===== config.mk =====
export PLATFORM = ihp-sg13g2
export DESIGN_NAME = demux_router
export DESIGN_NICKNAME = d
export VERILOG_FILES = /design/src/rtl/demux_router.sv
export SDC_FILE = /design/constraint.sdc
export NUM_CORES = 1
export LEC_CHECK = 0
export ABC_AREA = 1
export BUFFER_PORTS_ARGS = -buffer_cell sg13g2_buf_1
export CAP_MARGIN = 40
export CORE_MARGIN = 20
export CORE_UTILIZATION = 64
export CTS_CLUSTER_SIZE = 8
export DETAILED_ROUTE_END_ITERATION = 7
export PLACE_DENSITY = 0.87
export SLEW_MARGIN = 10
export SYNTH_ARGS = -nofsm -noshare
export SYNTH_HDL_FRONTEND = slang
export SYNTH_SLANG_ARGS = --single-unit

===== constraint.sdc =====
create_clock -name clk -period 2.7 [get_ports clk]
set_input_delay 0 -clock clk [delete_from_list [all_inputs] [get_ports clk]]
set_output_delay 0 -clock clk [all_outputs]
set_load 0.03 [all_outputs]

===== src/rtl/demux_router.sv =====
// Tag-steered 1-to-4 demultiplexer: each non-zero word is queued in the lane named by its
// two MSBs, and each lane is drained independently through a pop/valid handshake.
module demux_router #(
    parameter int DATA_WIDTH      = 12,
    parameter int FIFO_DEPTH      = 4,
    parameter int PTR_WIDTH       = 2,
    parameter int ALMOST_FULL_LVL = 3
) (
    input  logic                  clk,
    input  logic                  reset_L,
    input  logic [DATA_WIDTH-1:0] data_in,
    input  logic                  valid_in,
    output logic                  ready_in,
    input  logic [3:0]            pop,
    output logic [DATA_WIDTH-1:0] data_out0,
    output logic [DATA_WIDTH-1:0] data_out1,
    output logic [DATA_WIDTH-1:0] data_out2,
    output logic [DATA_WIDTH-1:0] data_out3,
    output logic [3:0]            valid_out,
    output logic [3:0]            fifo_empty,
    output logic [3:0]            fifo_full,
    output logic [3:0]            almost_full,
    output logic                  overflow_err
);

    localparam int LANES = 4;
    localparam int CNT_W = PTR_WIDTH + 1;

    logic [DATA_WIDTH-1:0] mem_q  [LANES][FIFO_DEPTH];
    logic [DATA_WIDTH-1:0] mem_d  [LANES][FIFO_DEPTH];
    logic [PTR_WIDTH-1:0]  wr_ptr_q [LANES];
    logic [PTR_WIDTH-1:0]  wr_ptr_d [LANES];
    logic [PTR_WIDTH-1:0]  rd_ptr_q [LANES];
    logic [PTR_WIDTH-1:0]  rd_ptr_d [LANES];
    logic [CNT_W-1:0]      cnt_q    [LANES];
    logic [CNT_W-1:0]      cnt_d    [LANES];
    logic [DATA_WIDTH-1:0] dout_q   [LANES];
    logic [DATA_WIDTH-1:0] dout_d   [LANES];
    logic [LANES-1:0]      valid_q, valid_d;
    logic                  ovf_q, ovf_d;

    logic [1:0]            tag;
    logic                  word_ok;
    logic [LANES-1:0]      push, pop_ok, empty, full, afull;

    // The all-zero word is the link's idle code and is never queued.
    assign tag      = data_in[DATA_WIDTH-1 -: 2];
    assign word_ok  = valid_in && (data_in != '0);
    assign ready_in = ~full[tag];

    always_comb begin
        empty = '0;
        full  = '0;
        afull = '0;
        for (int i = 0; i < LANES; i++) begin
            empty[i] = (cnt_q[i] == '0);
            full[i]  = (cnt_q[i] == CNT_W'(FIFO_DEPTH));
            afull[i] = (cnt_q[i] >= CNT_W'(ALMOST_FULL_LVL));
        end
    end

    always_comb begin
        mem_d    = mem_q;
        wr_ptr_d = wr_ptr_q;
        rd_ptr_d = rd_ptr_q;
        cnt_d    = cnt_q;
        dout_d   = dout_q;
        push     = '0;
        pop_ok   = '0;
        valid_d  = '0;
        ovf_d    = ovf_q | (word_ok & full[tag]);
        for (int i = 0; i < LANES; i++) begin
            // Full/empty come from the registered count, so a full lane rejects a push
            // even while it is being popped, and an empty lane never bypasses to the output.
            push[i]   = word_ok && (tag == 2'(i)) && !full[i];
            pop_ok[i] = pop[i] && !empty[i];
            if (push[i]) begin
                mem_d[i][wr_ptr_q[i]] = data_in;
                wr_ptr_d[i]           = wr_ptr_q[i] + PTR_WIDTH'(1);
            end
            if (pop_ok[i]) begin
                dout_d[i]   = mem_q[i][rd_ptr_q[i]];
                rd_ptr_d[i] = rd_ptr_q[i] + PTR_WIDTH'(1);
                valid_d[i]  = 1'b1;
            end
            cnt_d[i] = cnt_q[i] + CNT_W'(push[i]) - CNT_W'(pop_ok[i]);
        end
    end

    always_ff @(posedge clk or negedge reset_L) begin
        if (!reset_L) begin
            for (int i = 0; i < LANES; i++) begin
                wr_ptr_q[i] <= '0;
                rd_ptr_q[i] <= '0;
                cnt_q[i]    <= '0;
                dout_q[i]   <= '0;
            end
            valid_q <= '0;
            ovf_q   <= 1'b0;
        end else begin
            wr_ptr_q <= wr_ptr_d;
            rd_ptr_q <= rd_ptr_d;
            cnt_q    <= cnt_d;
            dout_q   <= dout_d;
            valid_q  <= valid_d;
            ovf_q    <= ovf_d;
        end
    end

    // Storage needs no reset; the pointers alone define what is valid.
    always_ff @(posedge clk) begin
        mem_q <= mem_d;
    end

    assign data_out0    = dout_q[0];
    assign data_out1    = dout_q[1];
    assign data_out2    = dout_q[2];
    assign data_out3    = dout_q[3];
    assign valid_out    = valid_q;
    assign fifo_empty   = empty;
    assign fifo_full    = full;
    assign almost_full  = afull;
    assign overflow_err = ovf_q;

endmodule


After elaboration in Yosys (flattened, before gate mapping)
Index checks and enable logic that the tools add are counted.
{ "op_classes": {"order_cmp": 17, "n_bitwise": 11, "n_reduce_logical": 31, "n_addsub": 16, "n_mux": 30, "n_eq_ne": 7} }
{ "op_table": {"columns": ["cell", "n"], "rows": [
  ["48-bit bitwise mux", 4],
  ["12-bit two-way mux", 12],
  ["12-bit binary-select mux with 2-bit select", 4],
  ["12-bit demux with 2-bit select", 4],
  ["3-bit greater-or-equal comparator (second input constant)", 8],
  ["2-bit inverter with 3-bit output", 8],
  ["1-bit logical AND", 17],
  ["2-bit by 1-bit adder with 2-bit output (second input constant)", 8],
  ["3-bit by 1-bit adder with 3-bit output", 4],
  ["3-bit equality test (second input constant)", 4],
  ["3-bit by 2-bit greater-or-equal comparator with 1-bit output (second input constant)", 4],
  ["3-bit logical NOT", 4],
  ["3-bit by 1-bit less-than comparator with 1-bit output (second input constant)", 4],
  ["12-bit nonzero test", 1],
  ["3-bit by 1-bit subtractor with 3-bit output", 4],
  ["1-bit logical NOT", 8],
  ["1-bit two-way mux", 5],
  ["2-bit equality test (second input constant)", 2],
  ["2-bit by 3-bit less-than comparator with 1-bit output (second input constant)", 1],
  ["1-bit binary-select mux with 2-bit select", 1],
  ["2-bit by 1-bit equality test with 1-bit output (second input constant)", 1],
  ["2-bit logical NOT", 1],
  ["1-bit AND", 1],
  ["1-bit inverter", 1],
  ["1-bit OR", 1]
]} }
{ "word_totals": {"elab_cells": 146, "ff_bits": 273, "out_inout_bits": 66, "in_bits": 19} }

Longest topological paths before layout
{ "depth": {"depth_word": 6, "ltp_mapped": 12, "ltp_nobuf": 11} }

Least setup slack after synthesis
Ideal clock, no wire load.
{ "synth_path": {"path_type": "register -> register", "start": "reg cnt_q[8] (netlist bit)", "end": "reg cnt_q[8] (netlist bit)", "setup_time_ns": 0.118, "n_path_buf": 1, "synth_period_minus_slack_ns": 1.348, "arrival_ns": 1.231, "t_required_ns": 2.582, "stages_incl_launch_ff": 12, "path_slack_ns": 1.352, "path_cell_list": "dfrbpq_1 inv_2 nor3_1 nor2_1 nand3_1 buf_8 nand2_2 xnor2_1 nand2_2 nand2_1 nand2_1 nand2_1"} }
{ "synth_lines": {"columns": ["item", "line_no", "rtl"], "rows": [
  ["from (decl)", "35", "logic [CNT_W-1:0] cnt_q [LANES];"],
  ["from (signal assigned)", "103", "cnt_q <= cnt_d;"]
]} }

Final worst setup path
{ "layout_path": {"start": "in data_in[8]", "end": "reg mem_q[65] (netlist bit)"} }
{ "layout_via": {"elab_chain_len": 4} }
{ "layout_rtl": {"columns": ["item", "line_no", "rtl"], "rows": [
  ["from (decl)", "11", "input logic [DATA_WIDTH-1:0] data_in,"],
  ["12-bit nonzero test", "48", "assign word_ok = valid_in && (data_in != '0);"],
  ["1-bit logical AND", "48", null],
  ["1-bit logical AND (2 in a row)", "75", "push[i] = word_ok && (tag == 2'(i)) && !full[i];"],
  ["to (signal assigned)", "112", "mem_q <= mem_d;"],
  ["to (decl)", "29", "logic [DATA_WIDTH-1:0] mem_q [LANES][FIFO_DEPTH];"]
]} }
No other way between the ends.
A chain may end at the register's enable or synchronous reset.

==> results.md <==
* Fmax at about 540 MHz
* Leading post-synthesis cells by cell area: dfrbpq_1 60%, o21ai_1 9.6%, a21oi_1 5.1%, nor2_1 4.0%, nand2_1 3.7%
* N_taps at 0
* Top Ports at 85
* Final nets at between 1,500 and 2,000
* Worst hold path cell count at 3
* Clock Tree Buf Depth at 3
* YS warnings at 1
* Initial core utilization at between 60% and 70%
* Syn-to-layout area delta at 18.5%
* Avg Inst Size Synth at 17.8 um2
* Vias in the first global route at 9,499
* Post-CTS Resized at 0
* Min-Delay Path Class: primary input to register
* Netlist cell types at 30
* Placed Cells at ~1,600
* Largest net degree at the start of global routing at 9
* # setup viols final at 0
* Fin cells at between 1,500 and 2,000
* Share of the synthesized area in the top cell type at 59.9%
* Top cells by count, synth: 273 x dfrbpq_1, 236 x o21ai_1, 126 x a21oi_1, 123 x nor2_1, 113 x nand2_1
* Clock sink count at about 270
* CTS tree: done
* Fin Setup TNS at 0 ns
* Min Tclk post-route at 1.85 ns
* Pins over their fanout limit at 0
* MaxCap Viol Count at 0
* Min-delay src: pop[2]
* Post-Route WL at roughly 42,000 um
* First-pass GRT wire length at 65,000 um
* Status: finished, final reports clean
* GRT overflow at 0
* Max-slew headroom at between 70 and 80%
* RSZ-0062 raised after global routing: no
* R2r startpoint: cnt_q[1]$_DFF_PN0_
* Die Area at 51,400 um2
* DRC viols at 0
* CTS hold repair buffers at 11
* CP arrival at about 2 ns
* Setup Fix Bufs, Post-CTS at 0
* Final period util at roughly two thirds
* Max FO, Critical Path at 7
* WS Path Type: primary input to register
* Sequential share of the synthesized area at 59.9%
* R2R depth at 10
* Die H at roughly 230 um
* Pleak at between 600 and 700 nW
* HPWL after DPL at ~31,000 um
* Main synth FF type: dfrbpq_1
* TritonCTS buffer count at 44
* Gr usage total at between 10% and 20%
* Worst Setup End Kind: register
* Via/cell ratio at 5.92
* Pre-antenna DRT Iters at 5
* Flops & latches, synth at 273
* Clock root buffer: buf_8
* Hold Path End: rd_ptr_q[2]$_DFFE_PN0P_
* Most frequent cell after synthesis: dfrbpq_1
* Cells after synthesis at 1,254
* Synthesized area at around 22,000 um2
* H-tree Lvls at 3
* Final Hold Vio Count at 0
* Worst-Skew Late Latency at approximately 0.30 ns
* Via count at 9,553
* Reg2Reg Capture Point: cnt_q[2]$_DFF_PN0_
* DR WL/cell at ~26 um
* ANT nets after route at 0
* Clock-pin slew on the worst setup and hold paths at ~0.03 ns
* Post-synth top area cell: dfrbpq_1
* Worst vdd ir at just over 7 mV
* Number of antenna violations at the first check in global routing at 0
* Power density cells at 614 nW/um2
* Initial DRC count at between 600 and 700
* Antenna Cells at 0
* Worst Max-Slew Pin Slew at 0.524 ns
* Final Max Tran Viols at 0
* R2R Setup Slk at 0.90 ns
* FP Rows at 48
* Routability congestion estimate at just over 0.5
* Core area at around 34,000 um2
* Req. time, crit path at between 2 and 3 ns
* Port-buffer cells at 84
* Setup Skew at about 0.0070 ns
* CP Launch Type: primary input
* Share of layout cells above drive strength 1 at about 7.6%
* Die extent in x at 227 um
metal layers:
metal	part of all wire [%]	global-route usage [%]	routed length (um)	vias to the layer above
Metal1	-	-	-	4857
Metal2	53	28.1	22200	4346
Metal3	41	15.8	17200	346
Metal4	5.6	0.538	2360	4
Metal5	0.084	0	35	-
flip-flops by register name (all words and copies together), names as in the netlist:
register / count
rd_ptr_q: 8
wr_ptr_q: 8
valid_out: 4
overflow_err: 1
data_out0: 12
cnt_q: 12
data_out3: 12
data_out1: 12
data_out2: 12
mem_q: 192
power by group:
| group | internal [mW] | total, mW | switching (mW) |
|---|---|---|---|
| sequential | 8.02 | 8.66 | 0.638 |
| combinational | 1.42 | 3.97 | 2.55 |
| clock | 2.44 | 3.62 | 1.18 |
| total | 11.9 | 16.2 | 4.37 |
final cells by class:
| cell class | count | area [um2] |
|---|---|---|
| inverter | 110 | 630 |
| multi-input combinational | 787 | 7440 |
| clock buffer | 50 | 2070 |
| tie | 192 | 1390 |
| fill | 1276 | 7310 |
| clock inverter | 1 | 5.44 |
| timing repair buffer | 201 | 1560 |
| sequential | 273 | 13400 |
worst max path at each step:
stage | depth (start not counted) | to | slack [ns] | start
5_1_grt | 14 | mem_q[65]$_DFFE_PP_ | 0.74 | data_in[8]
4_1_cts | 13 | mem_q[17]$_DFFE_PP_ | 0.90 | data_in[8]
2_1_floorplan | 11 | cnt_q[8]$_DFF_PN0_ | 1.35 | cnt_q[8]$_DFF_PN0_
3_3_place_gp | 10 | cnt_q[2]$_DFF_PN0_ | 1.01 | cnt_q[1]$_DFF_PN0_
6_report | 14 | mem_q[65]$_DFFE_PP_ | 0.85 | data_in[8]
3_5_place_dp | 10 | cnt_q[2]$_DFF_PN0_ | 0.96 | cnt_q[1]$_DFF_PN0_
cell usage in the layout (no fill, tap or decap):
| master | netlist | final |
|---|---|---|
| dfrbpq_1 | 273 | 273 |
| buf_1 | 39 | 190 |
| a21oi_2 | 12 | 12 |
| inv_2 | 5 | 5 |
| nand3_1 | 15 | 15 |
| a21o_1 | 8 | 8 |
| xnor2_1 | 19 | 19 |
| mux2_1 | 40 | 40 |
| nor2b_2 | 1 | 1 |
| buf_16 | 0 | 41 |
| nand2_2 | 24 | 24 |
| nor3_2 | 4 | 4 |
| xor2_1 | 8 | 8 |
| nor3_1 | 4 | 4 |
| or2_1 | 4 | 4 |
| tiehi | 1 | 192 |
| nand2b_1 | 8 | 8 |
| nand4_1 | 4 | 4 |
| dlygate4sd3_1 | 0 | 11 |
| nor2_1 | 123 | 123 |
| nand2b_2 | 1 | 1 |
| nand2_1 | 113 | 113 |
| nor2b_1 | 15 | 15 |
| a21oi_1 | 126 | 126 |
| o21ai_1 | 236 | 236 |
| buf_8 | 8 | 9 |
| nor4_1 | 1 | 1 |
| nor2_2 | 21 | 21 |
| inv_4 | 4 | 4 |
| inv_1 | 101 | 102 |
worst max-delay path: stages:
cell and delay (ns):
dlygate4sd3_1 0.36, buf_1 0.18, nor2_2 0.08, nand2_1 0.06, nor2_2 0.04, nand2_2 0.07, buf_1 0.12, nand3_1 0.29
nand2b_1 0.19, nor2_2 0.14, buf_1 0.17, buf_1 0.18, nand2_1 0.07, o21ai_1 0.05
cell families (layout without fill, tap and decap cells):
family	count (synthesis)	after routing	synth area share [%]
XOR/XNOR	27	27	1.75
AND/OR/NAND/NOR	338	338	12.4
buffers and inverters	193	362	6.76
AO/OA/AOI/OAI	382	382	15.9
flip-flops	273	273	59.9
multiplexers	40	40	3.25
other	1	192	0.0325
through the flow:
step	worst slack (ns)	hold WS [ns]	cell area (um2)	power (mW)	utilization [%]
2_1_floorplan	1.35	0.0927	23700	11.3	-
3_3_place_gp	1.01	0.236	24200	12.3	71.7
3_5_place_dp	0.962	0.241	24200	12.5	71.7
4_1_cts	0.899	0.0395	26500	16.2	78.4
5_1_grt	0.738	0.0640	26500	17.0	78.4
6_report	0.851	0.0585	26500	16.2	78.4
Power figures use the tool's default switching activity.
